**config.mk**
```make
export PLATFORM = asap7
export DESIGN_NAME = uart_tx_arb
export DESIGN_NICKNAME = d
export VERILOG_FILES = /design/src/rtl/uart_tx_arb.sv
export SDC_FILE = /design/constraint.sdc
export NUM_CORES = 1
export LEC_CHECK = 0
export BUFFER_PORTS_ARGS = -buffer_cell BUFx2_ASAP7_75t_R
export CORE_UTILIZATION = 57
export CORNER = TC
export CTS_CLUSTER_DIAMETER = 20
export CTS_CLUSTER_SIZE = 25
export DETAILED_ROUTE_END_ITERATION = 10
export PLACE_DENSITY = 0.88
export SYNTH_ARGS = -nofsm -noshare
export SYNTH_HDL_FRONTEND = slang
export SYNTH_SLANG_ARGS = --single-unit
```
**constraint.sdc**
```tcl
# times in ps, capacitances in fF
create_clock -name clk_i -period 590 [get_ports clk_i]
set_input_delay 29.5 -clock clk_i [delete_from_list [all_inputs] [get_ports clk_i]]
set_output_delay 29.5 -clock clk_i [all_outputs]
set_load 3 [all_outputs]
```
**src/rtl/uart_tx_arb.sv**
```systemverilog
// Round-robin arbiter sharing the UART TX FIFO write port between NREQ byte streams.
// A grant is held for a whole packet, bounded by a burst limit and an idle timeout.
module uart_tx_arb #(
  parameter int NREQ         = 4,
  parameter int MAX_BURST    = 64,
  parameter int HOLD_TIMEOUT = 16
) (
  input  logic              clk_i,
  input  logic              rstn_i,
  input  logic              enable_i,
  input  logic [NREQ-1:0]   req_valid_i,
  input  logic [8*NREQ-1:0] req_data_i,
  input  logic [NREQ-1:0]   req_last_i,
  output logic [NREQ-1:0]   req_ready_o,
  input  logic              fifo_full_i,
  output logic              fifo_wr_o,
  output logic [7:0]        fifo_wdata_o,
  output logic [NREQ-1:0]   grant_o,
  output logic              busy_o
);

  localparam int PW = $clog2(NREQ);
  localparam int BW = (MAX_BURST > 0) ? $clog2(MAX_BURST + 1) : 1;
  localparam int IW = $clog2(HOLD_TIMEOUT);
  localparam logic [BW-1:0] BURST_LAST = BW'((MAX_BURST > 0) ? MAX_BURST - 1 : 0);
  localparam logic [IW-1:0] IDLE_LAST  = IW'(HOLD_TIMEOUT - 1);

  typedef enum logic {IDLE, XFER} state_t;

  state_t          state;
  logic [NREQ-1:0] grant;
  logic [PW-1:0]   gidx;
  logic [PW-1:0]   rr_ptr;
  logic [BW-1:0]   burst_cnt;
  logic [IW-1:0]   idle_cnt;

  logic [PW-1:0]   cand;
  logic [PW-1:0]   pick_idx;
  logic            pick_found;
  logic            xfer;
  logic            g_valid;
  logic            g_last;
  logic            hs;
  logic            burst_hit;
  logic            timeout_hit;
  logic            rel;

  function automatic logic [PW-1:0] wrap_inc(input logic [PW-1:0] idx);
    if (int'(idx) == NREQ - 1)
      return '0;
    else
      return idx + PW'(1);
  endfunction

  // First valid requester at or above rr_ptr, wrapping modulo NREQ.
  always_comb begin
    pick_found = 1'b0;
    pick_idx   = '0;
    cand       = rr_ptr;
    for (int i = 0; i < NREQ; i++) begin
      if (!pick_found && req_valid_i[cand]) begin
        pick_found = 1'b1;
        pick_idx   = cand;
      end
      cand = wrap_inc(cand);
    end
  end

  assign xfer        = (state == XFER);
  assign g_valid     = xfer & req_valid_i[gidx];
  assign g_last      = req_last_i[gidx];
  assign hs          = g_valid & ~fifo_full_i;
  assign burst_hit   = (MAX_BURST != 0) && (burst_cnt == BURST_LAST);
  assign timeout_hit = xfer & ~req_valid_i[gidx] & (idle_cnt == IDLE_LAST);
  assign rel         = (hs & (g_last | burst_hit)) | timeout_hit;

  // Ready depends only on the grant and FIFO space, never on valid.
  assign req_ready_o  = (xfer & ~fifo_full_i) ? grant : '0;
  assign fifo_wr_o    = hs;
  assign fifo_wdata_o = hs ? req_data_i[{gidx, 3'b000} +: 8] : 8'h00;
  assign grant_o      = grant;
  assign busy_o       = xfer;

  always_ff @(posedge clk_i or negedge rstn_i) begin
    if (!rstn_i) begin
      state     <= IDLE;
      grant     <= '0;
      gidx      <= '0;
      rr_ptr    <= '0;
      burst_cnt <= '0;
      idle_cnt  <= '0;
    end else begin
      case (state)
        IDLE: begin
          if (enable_i && pick_found) begin
            state     <= XFER;
            grant     <= {{(NREQ-1){1'b0}}, 1'b1} << pick_idx;
            gidx      <= pick_idx;
            burst_cnt <= '0;
            idle_cnt  <= '0;
          end
        end
        XFER: begin
          if (rel) begin
            state  <= IDLE;
            grant  <= '0;
            rr_ptr <= wrap_inc(gidx);
          end else if (hs) begin
            burst_cnt <= burst_cnt + BW'(1);
            idle_cnt  <= '0;
          end else if (!req_valid_i[gidx]) begin
            idle_cnt <= idle_cnt + IW'(1);
          end
        end
        default: state <= IDLE;
      endcase
    end
  end

endmodule

```
**asap7_excerpts/config.mk**
```make
# Some lines of asap7/config.mk
# The design's config.mk overrides what is set with ?=.
export DONT_USE_CELLS          = *x1p*_ASAP7* *xp*_ASAP7*
export DONT_USE_CELLS          += SDF* ICG*
export PLACE_DENSITY ?= 0.60
export MIN_ROUTING_LAYER       ?= M2
export MIN_CLK_ROUTING_LAYER   ?= M4
export MAX_ROUTING_LAYER       ?= M7
```
**asap7_excerpts/tech.lef**
```lef
# Some lines of asap7/lef/asap7_tech_1x_201209.lef
LAYER M2
  TYPE ROUTING ;
  DIRECTION HORIZONTAL ;
  WIDTH 0.018 ;
  PITCH 0.045 0.036 ;
END M2
LAYER M3
  TYPE ROUTING ;
  DIRECTION VERTICAL ;
  PITCH 0.036 ;
  WIDTH 0.018 ;
END M3
LAYER M4
  TYPE ROUTING ;
  DIRECTION HORIZONTAL ;
  PITCH 0.048 ;
  WIDTH 0.024 ;
END M4
LAYER M5
  TYPE ROUTING ;
  DIRECTION VERTICAL ;
  PITCH 0.048 ;
  WIDTH 0.024 ;
END M5
LAYER M6
  TYPE ROUTING ;
  DIRECTION HORIZONTAL ;
  PITCH 0.064 ;
  WIDTH 0.032 ;
END M6
LAYER M7
  TYPE ROUTING ;
  DIRECTION VERTICAL ;
  PITCH 0.064 ;
  WIDTH 0.032 ;
  TYPE ROUTING ;
  DIRECTION VERTICAL ;
END M7
# Some lines of asap7/lef/asap7sc7p5t_28_R_1x_220121a.lef
SITE asap7sc7p5t
  CLASS CORE ;
  SIZE 0.054 BY 0.270 ;
END asap7sc7p5t
```
**asap7_excerpts/setRC.tcl**
```tcl
# Some lines of asap7/setRC.tcl
# kohm/um and fF/um, for estimates until the routed wires are extracted.
set_layer_rc -layer M2 -resistance 4.62311E-02 -capacitance 1.84542E-01
set_layer_rc -layer M3 -resistance 3.63251E-02 -capacitance 1.53955E-01
set_layer_rc -layer M4 -resistance 2.03083E-02 -capacitance 1.89434E-01
set_layer_rc -layer M5 -resistance 1.93005E-02 -capacitance 1.71593E-01
set_layer_rc -layer M6 -resistance 1.18619E-02 -capacitance 1.76146E-01
set_layer_rc -layer M7 -resistance 1.25311E-02 -capacitance 1.47030E-01
set_wire_rc -signal -resistance 3.23151E-02 -capacitance 1.73323E-01
set_wire_rc -clock -resistance 5.13971E-02 -capacitance 1.44549E-01
```
**asap7_excerpts/cells.lib**
```liberty
/* An excerpt, not the whole library; the values are those that the flow read. Cells: for some kinds
   of gate, the type with the most instances after synthesis (run 1). It also covers part of the
   worst setup path after layout (run 1). Some of that path's arcs have their delay table, with only
   the index points near the path's slews and loads. Where several tables fit an arc's edges, the
   slowest sets its delay; tables that set no delay on this path are left out. Further tables are
   examples, with their first few index points only. All files have the units and conditions of the
   first. Everything else is left out. */
/* asap7/lib/NLDM/asap7sc7p5t_AO_RVT_TT_nldm_211120.lib.gz */
library (asap7sc7p5t_AO_RVT_TT_nldm_211120) {
  delay_model : table_lookup;
  capacitive_load_unit (1,ff);
  leakage_power_unit : "1pW";
  time_unit : "1ps";
  voltage_unit : "1V";
  nom_temperature : 25;
  nom_voltage : 0.7;
  operating_conditions (PVT_0P7V_25C) {
    process : 1;
    temperature : 25;
    voltage : 0.7;
  }
  lu_table_template (delay_template_7x7_x1) {
    variable_1 : input_net_transition;
    variable_2 : total_output_net_capacitance;
  }
  power_lut_template (power_template_7x7_x1) {
    variable_1 : input_transition_time;
    variable_2 : total_output_net_capacitance;
  }
  cell (AO211x2_ASAP7_75t_R) {
    area : 0.23328;
    pin (Y) {
      direction : output;
      function : "(A1 * A2) + (B) + (C)";
      timing () {
        related_pin : "C";
        timing_sense : positive_unate;
        timing_type : combinational;
        when : "(A1 * !A2 * !B)";
        cell_rise (delay_template_7x7_x1) {
          index_1 ("40, 80, 160");
          index_2 ("1.44, 2.88");
          values ( \
            "32.4685, 36.096", \
            "41.2184, 45.1207", \
            "53.7444, 57.9709" \
          );
        }
      }
    }
    pin (A1) {
      direction : input;
      capacitance : 0.904652;
      rise_capacitance : 0.889725;
      fall_capacitance : 0.904652;
    }
    pin (A2) {
      direction : input;
      capacitance : 0.85239;
      rise_capacitance : 0.844793;
      fall_capacitance : 0.85239;
    }
    pin (B) {
      direction : input;
      capacitance : 0.820134;
      rise_capacitance : 0.806436;
      fall_capacitance : 0.820134;
    }
    pin (C) {
      direction : input;
      capacitance : 0.859869;
      rise_capacitance : 0.859869;
      fall_capacitance : 0.858046;
    }
  }
  cell (AO21x1_ASAP7_75t_R) {
    area : 0.08748;
    leakage_power () {
      value : 121.333;
    }
    pin (Y) {
      direction : output;
      function : "(A1 * A2) + (B)";
      internal_power () {
        related_pin : "B";
        when : "(!A1 * !A2)";
        rise_power (power_template_7x7_x1) {
          index_1 ("5, 10");
          index_2 ("0.72, 1.44, 2.88");
          values ( \
            "0.101072, 0.105126, 0.108445", \
            "0.096912, 0.100737, 0.104178" \
          );
        }
      }
    }
    pin (A1) {
      direction : input;
      capacitance : 0.556025;
      rise_capacitance : 0.556025;
      fall_capacitance : 0.547479;
    }
    pin (A2) {
      direction : input;
      capacitance : 0.57002;
      rise_capacitance : 0.57002;
      fall_capacitance : 0.56961;
    }
    pin (B) {
      direction : input;
      capacitance : 0.570737;
      rise_capacitance : 0.56451;
      fall_capacitance : 0.570737;
    }
  }
}
/* asap7/lib/NLDM/asap7sc7p5t_INVBUF_RVT_TT_nldm_220122.lib.gz */
library (asap7sc7p5t_INVBUF_RVT_TT_nldm_211120) {
  lu_table_template (delay_template_7x7_x1) {
    variable_1 : input_net_transition;
    variable_2 : total_output_net_capacitance;
  }
  cell (INVx1_ASAP7_75t_R) {
    area : 0.04374;
    leakage_power () {
      value : 51.1588;
    }
    pin (Y) {
      direction : output;
      function : "!A";
      timing () {
        related_pin : "A";
        timing_sense : negative_unate;
        timing_type : combinational;
        cell_rise (delay_template_7x7_x1) {
          index_1 ("20, 40, 80");
          index_2 ("2.88, 5.76, 11.52, 23.04");
          values ( \
            "21.1646, 32.4575, 55.0418, 100.506", \
            "28.2361, 39.9619, 62.513, 107.798", \
            "38.7407, 54.3196, 77.9532, 123.03" \
          );
        }
      }
    }
    pin (A) {
      direction : input;
      capacitance : 0.619928;
      rise_capacitance : 0.619928;
      fall_capacitance : 0.619647;
    }
  }
}
/* asap7/lib/NLDM/asap7sc7p5t_SEQ_RVT_TT_nldm_220123.lib */
library (asap7sc7p5t_SEQ_RVT_TT_nldm_220123) {
  lu_table_template (delay_template_7x7) {
    variable_1 : input_net_transition;
    variable_2 : total_output_net_capacitance;
  }
  power_lut_template (passive_power_template_7x1) {
    variable_1 : input_transition_time;
  }
  cell (DFFASRHQNx1_ASAP7_75t_R) {
    area : 0.37908;
    leakage_power () {
      value : 288.555;
    }
    pin (QN) {
      direction : output;
      function : "IQN";
      timing () {
        related_pin : "CLK";
        timing_sense : non_unate;
        timing_type : rising_edge;
        cell_fall (delay_template_7x7) {
          index_1 ("10, 20, 40");
          index_2 ("5.76, 11.52, 23.04");
          values ( \
            "82.3745, 103.994, 142.767", \
            "85.7377, 107.359, 146.133", \
            "91.4094, 113.046, 151.79" \
          );
        }
      }
    }
    pin (CLK) {
      direction : input;
      capacitance : 0.462899;
      rise_capacitance : 0.462899;
      fall_capacitance : 0.461096;
      internal_power () {
        when : "(!D * !RESETN * !SETN * !QN)";
        rise_power (passive_power_template_7x1) {
          index_1 ("5, 10");
          values ( \
            "0.267014, 0.264108" \
          );
        }
      }
    }
    pin (D) {
      direction : input;
      capacitance : 0.561679;
      rise_capacitance : 0.561679;
      fall_capacitance : 0.558755;
    }
    pin (RESETN) {
      direction : input;
      capacitance : 0.73979;
      rise_capacitance : 0.73979;
      fall_capacitance : 0.737324;
    }
    pin (SETN) {
      direction : input;
      capacitance : 1.07945;
      rise_capacitance : 1.07724;
      fall_capacitance : 1.07945;
    }
    ff (IQN,IQNN) {
      clear : "!SETN";
      clocked_on : "CLK";
      next_state : "!D";
      preset : "!RESETN";
    }
  }
}
/* asap7/lib/NLDM/asap7sc7p5t_SIMPLE_RVT_TT_nldm_211120.lib.gz */
library (asap7sc7p5t_SIMPLE_RVT_TT_nldm_211120) {
  lu_table_template (delay_template_7x7_x1) {
    variable_1 : input_net_transition;
    variable_2 : total_output_net_capacitance;
  }
  cell (AND2x2_ASAP7_75t_R) {
    area : 0.08748;
    leakage_power () {
      value : 149.786;
    }
    pin (Y) {
      direction : output;
      function : "(A * B)";
    }
    pin (A) {
      direction : input;
      capacitance : 0.483326;
      rise_capacitance : 0.483326;
      fall_capacitance : 0.470103;
    }
    pin (B) {
      direction : input;
      capacitance : 0.526322;
      rise_capacitance : 0.526025;
      fall_capacitance : 0.526322;
    }
  }
  cell (AND4x1_ASAP7_75t_R) {
    area : 0.10206;
    pin (Y) {
      direction : output;
      function : "(A * B * C * D)";
      timing () {
        related_pin : "D";
        timing_sense : positive_unate;
        timing_type : combinational;
        cell_rise (delay_template_7x7_x1) {
          index_1 ("10, 20");
          index_2 ("5.76, 11.52");
          values ( \
            "53.9234, 77.0467", \
            "55.4628, 78.6047" \
          );
        }
      }
    }
    pin (A) {
      direction : input;
      capacitance : 0.59462;
      rise_capacitance : 0.593463;
      fall_capacitance : 0.59462;
    }
    pin (B) {
      direction : input;
      capacitance : 0.552521;
      rise_capacitance : 0.552521;
      fall_capacitance : 0.541169;
    }
    pin (C) {
      direction : input;
      capacitance : 0.549304;
      rise_capacitance : 0.549304;
      fall_capacitance : 0.53609;
    }
    pin (D) {
      direction : input;
      capacitance : 0.567779;
      rise_capacitance : 0.567779;
      fall_capacitance : 0.554802;
    }
  }
}
```
# The excerpt's cells in the synthesized netlist (run 1)
# synth_cells_by_type
cell	n	area_um2
AO21x1	26	2.274
INVx1	24	1.050
AND2x2	22	1.925
DFFASRHQNx1	20	7.582
AO211x2	5	1.166
AND4x1	5	0.510
types not in the excerpt (29)	99	10.687
total	201	25.194

# Cell delays on the worst setup path of the routed design (run 1)
# With extracted wires. A load is pins plus wire; the timer also models wire resistance, so a delay can differ from the table's value at that load.
# layout_path_start
path_type	reg-to-reg
launch_clock_arrival_ps	46.0
# layout_path_arcs
cell	pins	edge_in_out	wire_delay_in_ps	input_transition_ps	fanout	output_load_fF	arc_delay_ps	t_out_ps
DFFASRHQNx1	CLK->QN	rise->fall	0.0	33.8	12	7.94	97.4	143.4
INVx1	A->Y	fall->rise	0.6	73.5	11	6.84	55.9	199.9
AO211x2	C->Y	rise->rise	1.4	74.8	3	2.25	42.2	243.5
AND4x1	D->Y	rise->rise	0.1	17.3	17	11.09	75.7	319.3
AO221x2	A1->Y	rise->rise	1.0	108.0	4	2.81	63.1	383.4
AO32x1	B2->Y	rise->rise	0.2	23.1	3	2.08	33.5	417.1
AO32x2	B1->Y	rise->rise	0.1	27.3	1	0.64	32.7	449.9
# layout_path_end
t_arrival_ps	450.0
t_required_ps	623.0
slack_ps	173.0

==> results of run 1 <==
[worst register-to-register path, stage by stage, from the launching register on]
cell	delay [ps]
DFFASRHQNx1	97
INVx1	56
AO211x2	44
AND4x1	76
AO221x2	64
AO32x1	34
AO32x2	33
[logic make-up (layout without fill, tap and decap cells)]
logic type	after synthesis	count (layout)	share of synthesized area
other	1	20	0.00174
XOR/XNOR	2	2	0.0127
AND/OR/NAND/NOR	69	69	0.254
flip-flops	20	20	0.301
AO/OA/AOI/OAI	72	72	0.345
buffers and inverters	37	94	0.0856
[sequential cells by signal (all words and copies together) (netlist names)]
signal and flops:
burst_cnt 7, busy_o 1, gidx 2, grant_o 4, idle_cnt 4, rr_ptr 2
[power by group through the flow]
stage,sequential (mW),clock [mW],combinational [mW]
2_1_floorplan,0.0723,0,0.163
3_3_place_gp,0.0747,0,0.183
3_5_place_dp,0.0749,0,0.185
4_1_cts,0.0738,0.0239,0.186
5_1_grt,0.0752,0.0250,0.195
6_report,0.0739,0.0238,0.186
[cells in the mapped netlist, types with 3 or more instances]
cell and n:
OA211x2 10, INVx1 24, AO221x1 3, NAND2x1 4
NOR2x1 10, OR2x2 9, DFFASRHQNx1 20, AO211x2 5
BUFx2 8, AO21x1 26, AOI22x1 3, OA21x2 6
AND3x1 5, AOI211x1 3, AOI21x1 3, AO32x1 6
AND4x1 5, OR3x1 7, AND2x2 22
[through the flow]
stage / std cells / hold WS (ps)
after detailed placement: 320 / 46.0
final: 325 / 0.114
after CTS: 325 / 2.27
after global placement: 320 / 44.9
after global routing: 325 / 0.0363
after floorplan: 220 / 8.34
[layer usage]
layer	up-vias	global-route usage
M5	0	0.0507
M1	849	-
M4	59	0.0250
M2	1081	0.180
M7	-	0
M3	173	0.191
M6	0	0
[what timing repair did]
action / 4_1_cts / 5_1_grt
hold endpoints to repair: 20 / 0
setup buffers: 0 / 0
hold buffers: 1 / 0
[layout make-up]
class | count | area, µm² | area share
Inverter | 26 | 1.20 | 0.0379
Timing Repair Buffer | 64 | 4.69 | 0.149
Tie cell | 20 | 0.875 | 0.0277
Clock buffer | 4 | 0.394 | 0.0125
Multi-Input combinational cell | 143 | 15.4 | 0.488
Tap cell | 48 | 1.40 | 0.0444
Sequential cell | 20 | 7.58 | 0.240
[worst paths after layout]
path | endpoint | slack, ps | cells past startpoint
worst max-delay path | idle_cnt[1] | 173 | 6
worst min-delay path | burst_cnt[2] | 0.1 | 2
worst max register to register | idle_cnt[1] | 173 | 6
worst min register to register | burst_cnt[6] | 56 | 1
max in group asynchronous | rr_ptr[0] | 560 | 2
min in group clk_i | idle_cnt[3] | 29 | 3
==> metrics.md, run 1 <==
| Metric | Value |
|---|---|
| Status | complete, no violations |
| CTS root buf | BUFx2 |
| Period utilisation layout | 0.707 |
| Power density over cell area | 8980 mW/mm² |
| WL M4 | 53 µm |
| Yosys warnings | 1 |
| Sequential share of power | 0.261 |
| Full die area | 74.8 µm² |
| Worst skew pair latency | 49 ps |
| Core box area | 42.7 µm² |
| Req. time, crit path | 623 ps |
| Final Hold Viols | 0 |
| Core Util, Final | 0.739 |
| DR WL/cell | approximately 1.7 µm |
| Commonest non-fill, non-tap cell in the layout | BUFx2 |
| Port Buf Inserts | 61 |
| Maxcap violations | 0 |
| Grt ovf | 0 |
| Sink Count | 20 |
| Reg2reg start | gidx[1] |
| Synth top area share | 0.301 |
| Resize count post-CTS | 0 |
| First-pass GRT wire length | just under 900 µm |
| Relative slew slack | 0.662 |
| DRC | 0 |
| Final Max Slew Viols | 0 |
| Yosys cell types | 35 |
| Fin Clk Skew | 5.75 ps |
| Int Pwr | ~0.16 mW |
| Highest-count cells in the layout ignoring fill and taps | BUFx2 (65), AO21x1 (26), INVx1 (24), AND2x2 (22) |
| Dpl hpwl | 435 µm |
| Share of cells above drive strength 1 | 0.458 |
| Crit path DAT | 450 ps |
| Top sig layer | M5 |
| Detailed-route via count | 2162 |
| # setup viols final | 0 |
| Starting Density | 0.590 |
| Tot Pwr | 0.283 mW |
| M3 WL post-DR | around 270 µm |
| Post-route design area | 31.6 µm² |
| Drt pass-1 iters | 4 |
| Overall global routing resource usage | 0.0917 |
| Least-Margin Pin Slew | 108 ps |
| CP Launch Point | gidx[1] |
| Sequential element share of the synthesized area | 0.301 |
| RSZ-0062 raised after global routing | no |
| Setup tns final | 0 ps |
| Kind of critical path | reg2reg |
| Synth Area per Inst | 0.125 µm² |
| CTS H-tree depth | 1 |
| Fmax | 2400 MHz |
| Max incr delay on CP | 97 ps |
| Worst vdd ir | 1900 µV |
| DIE HEIGHT | 8.65 µm |
| CP max FO | 17 |
| Reg clk slew, reported paths | 38 ps |
| Number of vias per cell | 6.65 |
| Combinational share of power | 0.655 |
| ANT nets after route | 0 |
| Clock share of power | 0.084 |
| CP max stage cell | DFFASRHQNx1 |
| Dpl cell area | 31.1 µm² |
| Ys flop type | DFFASRHQNx1 |
| Final GP Congestion | about 0.51 |
| N_diodes | 0 |
| Drt first-iter violations | 60 |
| Cells after Synth | 201 |
| I/O pins | 62 |
| WL final | approximately 550 µm |
| M2 WL | 174 µm |
| Synth area leaders | DFFASRHQNx1 (30%), AO21x1 (9.0%), AND2x2 (7.6%), AO211x2 (4.6%), OA211x2 (4.6%) |
| Leak | 22.3 nW |
| Post-synth ARST share | 1.00 |
| CP bufs+invs | 1 |
| Crit path cell chain | INVx1 -> AO211x2 -> AND4x1 -> AO221x2 -> AO32x1 -> AO32x2 |
| #FFs+latches synth | 20 |
| Switch Pwr | 0.127 mW |
| Net Sw Frac | 0.448 |
| Worst Hold Class | in2async |
| Row Count | 24 |
| FILL cells | 234 |
| Final WS setup | 173 ps |
| Total CTS buffers | 3 |
| Family with the most delay on the worst path | compound AO/OA/AOI/OAI gates |
| TritonCTS clock tree | built |
| Crit end category | register |
| Largest net degree at the start of global routing | 25 |
| Die width | slightly below 9 µm |
| DP Worst Slack | 178 ps |
| Critical Path Start Type | register |
| Area delta synth->final | 25.2% |
| Clock tree buffer depth | 2 |
| Crit path time final | 417 ps |
| Syn Std Cell Area | ~25 µm² |
| # nets final | 322 |
| Vias in the first global route | 2116 |
| Yosys top cell by area | DFFASRHQNx1 |
(Power assumes the default switching activity.)
==> inputs of run 2 (changes only) <==
- ABC_AREA: default -> 1
- CORE_UTILIZATION: 57 -> 56
- PLACE_DENSITY: 0.88 -> 0.83
- clock period: 590 -> 435 ps (I/O delays scaled with it)
==> run 2 against run 1 <==
Critical path depth up 2. Final area up 30%. Clock skew down 0.34 ps. Sequential cell count unchanged. Clock power up 32%. Cell count up 30%. Power up 95%. Fmax up 7.5%. Largest power group unchanged. Die area up 31%. Sequential share of layout area down 5.5 points. Highest routed layer unchanged.
==> metrics.md, run 2 <==
| Metric | Value |
|---|---|
| Status | complete, no violations (unchanged) |
| CTS H-tree depth | 1 (unchanged) |
| Total CTS buffers | 3 (unchanged) |
| Power density over cell area | 13500 mW/mm² (was 8980 mW/mm²) |
| Vias in the first global route | 2522 (was 2116) |
| Core Util, Final | 0.691 (was 0.739) |
| Worst vdd ir | 3370 µV (was 1900 µV) |
| First-pass GRT wire length | 1120 µm (was 894 µm) |
| Cells after Synth | 292 (was 201) |
| Final GP Congestion | 0.601 (was 0.507) |
| Post-synth ARST share | 1.00 (unchanged) |
| Yosys warnings | 1 (unchanged) |
| Crit end category | register (unchanged) |
| Int Pwr | 0.247 mW (was 0.156 mW) |
| Clock share of power | 0.057 (was 0.084) |
| Area delta synth->final | 17.4% (was 25.2%) |
| Dpl hpwl | 544 µm (was 435 µm) |
| R2R Setup Slk | 47 ps (was 173 ps) |
| Top reg by flops | burst_cnt (unchanged) |
| Resize count post-CTS | 0 (unchanged) |
| Net Sw Frac | 0.553 (was 0.448) |
| I/O pins | 62 (unchanged) |
| Core box area | 59.2 µm² (was 42.7 µm²) |
| Sequential element share of the synthesized area | 0.217 (was 0.301) |
| CP max FO | 28 (was 17) |
| Max FFs per register | 7 (unchanged) |
| FF-to-FF path depth | 8 (was 6) |
| Period utilisation layout | 0.891 (was 0.707) |
| DIE HEIGHT | 9.89 µm (was 8.65 µm) |
| Dpl cell area | 40.4 µm² (was 31.1 µm²) |
| Commonest non-fill, non-tap cell in the layout | BUFx2 (unchanged) |
| Sink Count | 20 (unchanged) |
| Final Max Slew Viols | 0 (unchanged) |
| Detailed-route via count | 2741 (was 2162) |
| Synth area leaders | DFFASRHQNx1 (22%), NAND2x1 (13%), OA21x2 (12%), OAI21x1 (9.7%), NOR2x1 (7.5%) (was DFFASRHQNx1 (30%), AO21x1 (9.0%), AND2x2 (7.6%), AO211x2 (4.6%), OA211x2 (4.6%)) |
| Port Buf Inserts | 61 (unchanged) |
| Combinational share of power | 0.786 (was 0.655) |
| Least-Margin Pin Slew | 141 ps (was 108 ps) |
| # setup viols final | 0 (unchanged) |
| Leak | 30.6 nW (was 22.3 nW) |
| Req. time, crit path | 466 ps (was 623 ps) |
| Reg2reg start | gidx[0] (was gidx[1]) |
| #FFs+latches synth | 20 (unchanged) |
| Fmax | 2580 MHz (was 2400 MHz) |
| Worst reg2reg path endpoint | burst_cnt[3] (was idle_cnt[1]) |
| Setup tns final | 0 ps (unchanged) |
| Reg clk slew, reported paths | 36 ps (was 38 ps) |
| Starting Density | 0.589 (was 0.590) |
| Full die area | 97.8 µm² (was 74.8 µm²) |
| Synth top area share | 0.217 (was 0.301) |
| Syn Std Cell Area | 34.9 µm² (was 25.2 µm²) |
| WL final | 677 µm (was 547 µm) |
| Switch Pwr | 0.305 mW (was 0.127 mW) |
| Maxcap violations | 0 (unchanged) |
| Grt ovf | 0 (unchanged) |
| Highest-count cells in the layout ignoring fill and taps | BUFx2 (66), NAND2x1 (50), OA21x2 (42), NOR2x1 (30), OAI21x1 (29) (was BUFx2 (65), AO21x1 (26), INVx1 (24), AND2x2 (22)) |
| Yosys top cell by area | DFFASRHQNx1 (unchanged) |
| Die width | 9.89 µm (was 8.65 µm) |
| Row Count | 28 (was 24) |
| Final WS setup | 47.3 ps (was 173 ps) |
| Ys flop type | DFFASRHQNx1 (unchanged) |
| N_diodes | 0 (unchanged) |
| ANT nets after route | 0 (unchanged) |
| Final Hold Viols | 0 (unchanged) |
| Overall global routing resource usage | 0.0853 (was 0.0917) |
| Kind of critical path | reg2reg (unchanged) |
| Fin Clk Skew | 5.42 ps (was 5.75 ps) |
| Relative slew slack | 0.558 (was 0.662) |
| Drt first-iter violations | 50 (was 60) |
| Worst Hold Class | in2async (unchanged) |
| RSZ-0062 raised after global routing | no (unchanged) |
| DR WL/cell | 1.60 µm (was 1.68 µm) |
| Synth Area per Inst | 0.119 µm² (was 0.125 µm²) |
| Count leader, synth | NAND2x1 (was AO21x1) |
| Commonest cells in the netlist | NAND2x1 (50), OA21x2 (42), NOR2x1 (30), OAI21x1 (29), INVx1 (25) (was AO21x1 (26), INVx1 (24), AND2x2 (22), DFFASRHQNx1 (20)) |
| Sequential share of power | 0.157 (was 0.261) |
| Critical Path Start Type | register (unchanged) |
| Largest net degree at the start of global routing | 29 (was 25) |
| Crit path time final | 388 ps (was 417 ps) |
| Yosys cell types | 32 (was 35) |
| DRC | 0 (unchanged) |
| TritonCTS clock tree | built (unchanged) |
| Share of cells above drive strength 1 | 0.389 (was 0.458) |
| Post-route design area | 40.9 µm² (was 31.6 µm²) |
| DP Worst Slack | 50.3 ps (was 178 ps) |
| Clock tree buffer depth | 2 (unchanged) |
| Tot Pwr | 0.552 mW (was 0.283 mW) |
| Crit path DAT | 419 ps (was 450 ps) |
| Number of vias per cell | 6.46 (was 6.65) |
| # nets final | 413 (was 322) |
| Worst skew pair latency | 48 ps (was 49 ps) |
| Drt pass-1 iters | 3 (was 4) |
| CTS root buf | BUFx2 (unchanged) |
[run 2: cell count changes in the layout (fill, tap and decap cells not counted), moves of 13 or more]
cell	delta
AND2x2	-14
NAND3x1	+13
OAI21x1	+27
AOI21x1	+13
OA21x2	+36
NAND2x1	+46
NOR2x1	+20
AO21x1	-19
[run 2: worst max-delay path by stage]
stage / start / end / cells after the start
after floorplan: gidx[0] / burst_cnt[3] / 11
after global placement: gidx[0] / burst_cnt[3] / 8
after detailed placement: gidx[0] / burst_cnt[3] / 8
after CTS: gidx[0] / burst_cnt[3] / 8
after global routing: gidx[1] / burst_cnt[3] / 8
final: gidx[0] / burst_cnt[3] / 8
[run 2: stage by stage]
step           hold WS (ps)  cells
5_1_grt                8.93    424
3_5_place_dp           37.8    418
3_3_place_gp           37.7    418
2_1_floorplan         0.587    311
6_report               7.39    424
4_1_cts                9.79    424
[run 2: cells by family after synthesis]
logic type	share of synthesized area
AO/OA/AOI/OAI	0.291
XOR/XNOR	0.0188
buffers and inverters	0.0974
flip-flops	0.217
other	0.00125
AND/OR/NAND/NOR	0.374
[run 2: critical path, stage by stage (launching register included)]
cell         delay [ps]
DFFASRHQNx1          74
BUFx3                48
NAND2x1              30
AOI21x1              20
OAI21x1              48
OAI21x1              26
OAI21x1              72
NAND3x1              29
NAND2x2              15
[run 2: area by class of cell]
| class | count | area (µm²) |
|---|---|---|
| Clock buffer | 4 | 0.394 |
| Inverter | 31 | 1.65 |
| Sequential cell | 20 | 7.58 |
| Tap cell | 56 | 1.63 |
| Tie cell | 20 | 0.875 |
| Timing Repair Buffer | 67 | 4.94 |
| Fill cell | 360 | 18.3 |
| Multi-Input combinational cell | 226 | 23.9 |
[run 2: power groups by stage]
stage | combinational (mW) | clock, mW | sequential, mW
4_1_cts | 0.435 | 0.0323 | 0.0864
6_report | 0.434 | 0.0315 | 0.0865
3_3_place_gp | 0.429 | 0 | 0.0879
2_1_floorplan | 0.420 | 0 | 0.0835
5_1_grt | 0.454 | 0.0337 | 0.0878
3_5_place_dp | 0.433 | 0 | 0.0880
[run 2: routing by layer]
| layer | global-route usage | routed length (µm) | vias to the layer above |
|---|---|---|---|
| M3 | 0.169 | 318 | 179 |
| M7 | 0 | 0 | - |
| M1 | - | - | 1083 |
| M2 | 0.208 | 269 | 1453 |
| M4 | 0.0169 | 72 | 26 |
| M5 | 0.0207 | 17 | 0 |
| M6 | 0 | 0 | 0 |
[run 2: timing repair]
action | in CTS | in global routing
setup buffers | 0 | 0
hold buffers | 2 | 0
endpoints found under the setup margin | 0 | 0
hold endpoints to repair | 20 | 0
==> inputs of run 3 (changes only) <==
--- a/config.mk
+++ b/config.mk
@@ -7,11 +7,11 @@
 export LEC_CHECK = 0
 export ABC_AREA = 1
-export BUFFER_PORTS_ARGS = -buffer_cell BUFx2_ASAP7_75t_R
-export CORE_UTILIZATION = 56
+export CORE_UTILIZATION = 64
 export CORNER = TC
 export CTS_CLUSTER_DIAMETER = 20
 export CTS_CLUSTER_SIZE = 25
 export DETAILED_ROUTE_END_ITERATION = 10
-export PLACE_DENSITY = 0.83
+export DONT_BUFFER_PORTS = 1
+export PLACE_DENSITY = 0.82
 export SYNTH_ARGS = -nofsm -noshare
 export SYNTH_HDL_FRONTEND = slang
==> constraint.sdc (replaced) <==
# times in ps, capacitances in fF
create_clock -name clk_i -period 435 [get_ports clk_i]
set_input_delay 87 -clock clk_i [delete_from_list [all_inputs] [get_ports clk_i]]
set_output_delay 87 -clock clk_i [all_outputs]
set_load 3 [all_outputs]
==> run 3 against run 2 <==
Clock power is essentially flat. First-iteration DRC count is 44% lower. Global-route usage grew 0.21 points. Final area decreased by 10%. Hold slack gained 3.1 ps. Via count shrank 12%. Sequential power grew 2%. Clock skew decreased by 0.57 ps. Utilization down 0.56 points.
==> metrics.md, run 3 (same netlist as run 2, synthesis figures left out) <==
| Metric | Value |
|---|---|
| Max FFs per register | 7 (unchanged) |
| Post-route design area | 36.7 µm² (was 40.9 µm²) |
| TritonCTS clock tree | built (unchanged) |
| Largest net degree at the start of global routing | 21 (was 29) |
| RSZ-0062 raised after global routing | no (unchanged) |
| Final Hold Viols | 0 (unchanged) |
| Drt pass-1 iters | 4 (was 3) |
| Setup tns final | 0 ps (unchanged) |
| Critical Path Start Type | register (unchanged) |
| # nets final | 355 (was 413) |
| DP Worst Slack | 51.6 ps (was 50.3 ps) |
| Final GP Congestion | 0.585 (was 0.601) |
| Starting Density | 0.651 (was 0.589) |
| Tot Pwr | 0.537 mW (was 0.552 mW) |
| Port Buf Inserts | 0 (was 61) |
| Dpl hpwl | 516 µm (was 544 µm) |
| Clock tree buffer depth | 2 (unchanged) |
| ANT nets after route | 0 (unchanged) |
| Reg2reg start | gidx[1] (was gidx[0]) |
| Full die area | 88.0 µm² (was 97.8 µm²) |
| # placed instances | 360 (was 418) |
| Worst reg2reg path endpoint | burst_cnt[2] (was burst_cnt[3]) |
| Die width | 9.38 µm (was 9.89 µm) |
| Post-CTS Hold Fix Bufs | 0 (was 2) |
| Sink Count | 20 (unchanged) |
| Dpl cell area | 36.3 µm² (was 40.4 µm²) |
| Top reg by flops | burst_cnt (unchanged) |
| Resize count post-CTS | 0 (unchanged) |
| Status | complete, no violations (unchanged) |
| Crit path cell chain | INVx2 -> AOI21x1 -> OAI21x1 -> INVx4 -> OA21x2 (was BUFx3 -> NAND2x1 -> AOI21x1 -> OAI21x1 -> OAI21x1 -> OAI21x1 -> NAND3x1 -> NAND2x2) |
| CP Launch Point | gidx[1] (was gidx[0]) |
| CTS root buf | BUFx2 (unchanged) |
| Req. time, crit path | 348 ps (was 466 ps) |
| DR WL/cell | 1.70 µm (was 1.60 µm) |
| Row Count | 27 (was 28) |
| CP max stage cell | DFFASRHQNx1 (unchanged) |
| Grt ovf | 0 (unchanged) |
| R2R Setup Slk | 48 ps (was 47 ps) |
| Final Max Slew Viols | 0 (unchanged) |
| DRC | 0 (unchanged) |
| Crit path time final | 407 ps (was 388 ps) |
| Family with the most delay on the worst path | flip-flops (was compound AO/OA/AOI/OAI gates) |
| Crit end category | output port (was register) |
| Detailed-route via count | 2423 (was 2741) |
| Worst vdd ir | 2960 µV (was 3370 µV) |
| # setup viols final | 0 (unchanged) |
| Highest-count cells in the layout ignoring fill and taps | NAND2x1 (50), OA21x2 (42), NOR2x1 (30), OAI21x1 (29), INVx1 (25) (was BUFx2 (66), NAND2x1 (50), OA21x2 (42), NOR2x1 (30), OAI21x1 (29)) |
| Drt first-iter violations | 28 (was 50) |
| Crit path DAT | 320 ps (was 419 ps) |
| First-pass GRT wire length | 1010 µm (was 1120 µm) |
| N_diodes | 0 (unchanged) |
| Worst skew pair latency | 47 ps (was 48 ps) |
| Least-Margin Pin Slew | 149 ps (was 141 ps) |
| Total CTS buffers | 3 (unchanged) |
| Kind of critical path | reg2out (was reg2reg) |
| Final non-filler cell total | 364 (was 424) |
| Period utilisation layout | 0.936 (was 0.891) |
| CP bufs+invs | 2 (was 1) |
| Max incr delay on CP | 103 ps (was 74 ps) |
| Area delta synth->final | 5.27% (was 17.4%) |
| CP max FO | 10 (was 28) |
| Core box area | 53.5 µm² (was 59.2 µm²) |
| Power density over cell area | 14600 mW/mm² (was 13500 mW/mm²) |
| FILL cells | 306 (was 360) |
| Relative slew slack | 0.535 (was 0.558) |
| Reg clk slew, reported paths | 35 ps (was 36 ps) |
| Fmax | 2460 MHz (was 2580 MHz) |
| Vias in the first global route | 2302 (was 2522) |
| Maxcap violations | 0 (unchanged) |
| Share of cells above drive strength 1 | 0.274 (was 0.389) |
| WL final | 620 µm (was 677 µm) |
| Final WS setup | 28.0 ps (was 47.3 ps) |
| CTS H-tree depth | 1 (unchanged) |
| Commonest non-fill, non-tap cell in the layout | NAND2x1 (was BUFx2) |
| I/O pins | 62 (unchanged) |
| DIE HEIGHT | 9.38 µm (was 9.89 µm) |
| Worst Hold Class | in2async (unchanged) |
| Number of vias per cell | 6.66 (was 6.46) |
| Leak | 26.1 nW (was 30.6 nW) |
| Post-CTS Setup Inserts | 0 (unchanged) |
| Fin Clk Skew | 4.85 ps (was 5.42 ps) |
| FF-to-FF path depth | 8 (unchanged) |
| Overall global routing resource usage | 0.0874 (was 0.0853) |
run 3: cell types whose count changed in the layout (fill, tap and decap cells not counted), sizes merged:
cell  delta
BUF     -58
run 3: report_power, final:
group / total [mW] / internal (mW) / switching (mW)
clock network: 0.0316 / 0.0148 / 0.0168
logic: 0.417 / 0.154 / 0.263
registers: 0.0884 / 0.0684 / 0.0200
total: 0.537 / 0.237 / 0.300
run 3: cell type report:
cell class	count	area [µm²]	area share
Multi-Input combinational cell	226	23.9	0.650
Sequential cell	20	7.58	0.207
Inverter	31	1.65	0.0449
Tap cell	54	1.57	0.0429
Tie cell	20	0.875	0.0238
Timing Repair Buffer	9	0.787	0.0214
Clock buffer	4	0.394	0.0107
run 3: how the worst max path moves through the flow:
stage / cells after the start / slack [ps] / end
6_report: 5 / 28 / fifo_wdata_o[7]
5_1_grt: 5 / 13 / fifo_wdata_o[7]
4_1_cts: 5 / 26 / fifo_wdata_o[7]
3_5_place_dp: 8 / 52 / burst_cnt[2]
3_3_place_gp: 8 / 60 / burst_cnt[2]
2_1_floorplan: 6 / 114 / fifo_wdata_o[0]
run 3: metal layers:
layer	track usage	part of all wire	routed length, µm	vias to the layer above
M7	0	0	0	-
M6	0	0	0	0
M5	0.0348	0.058	36	0
M3	0.178	0.47	292	158
M2	0.187	0.34	211	1261
M4	0.0244	0.13	80	37
M1	-	-	-	967
run 3: worst reg2reg max path, stage delays in order, from the launching register on:
cell and delay [ps]:
DFFASRHQNx1 103, INVx2 40, AOI21x1 29, OAI21x1 36, INVx4 27, AOI21x1 24, AOI21x1 62, OAI21x1 30
NAND2x2 17
run 3: per-stage QoR:
stage               hold slack [ps]   util
finish                         10.5  0.686
global route                   7.25  0.686
global placement               66.3  0.678
detailed placement             66.3  0.678
CTS                            9.99  0.686
floorplan                      65.8      -
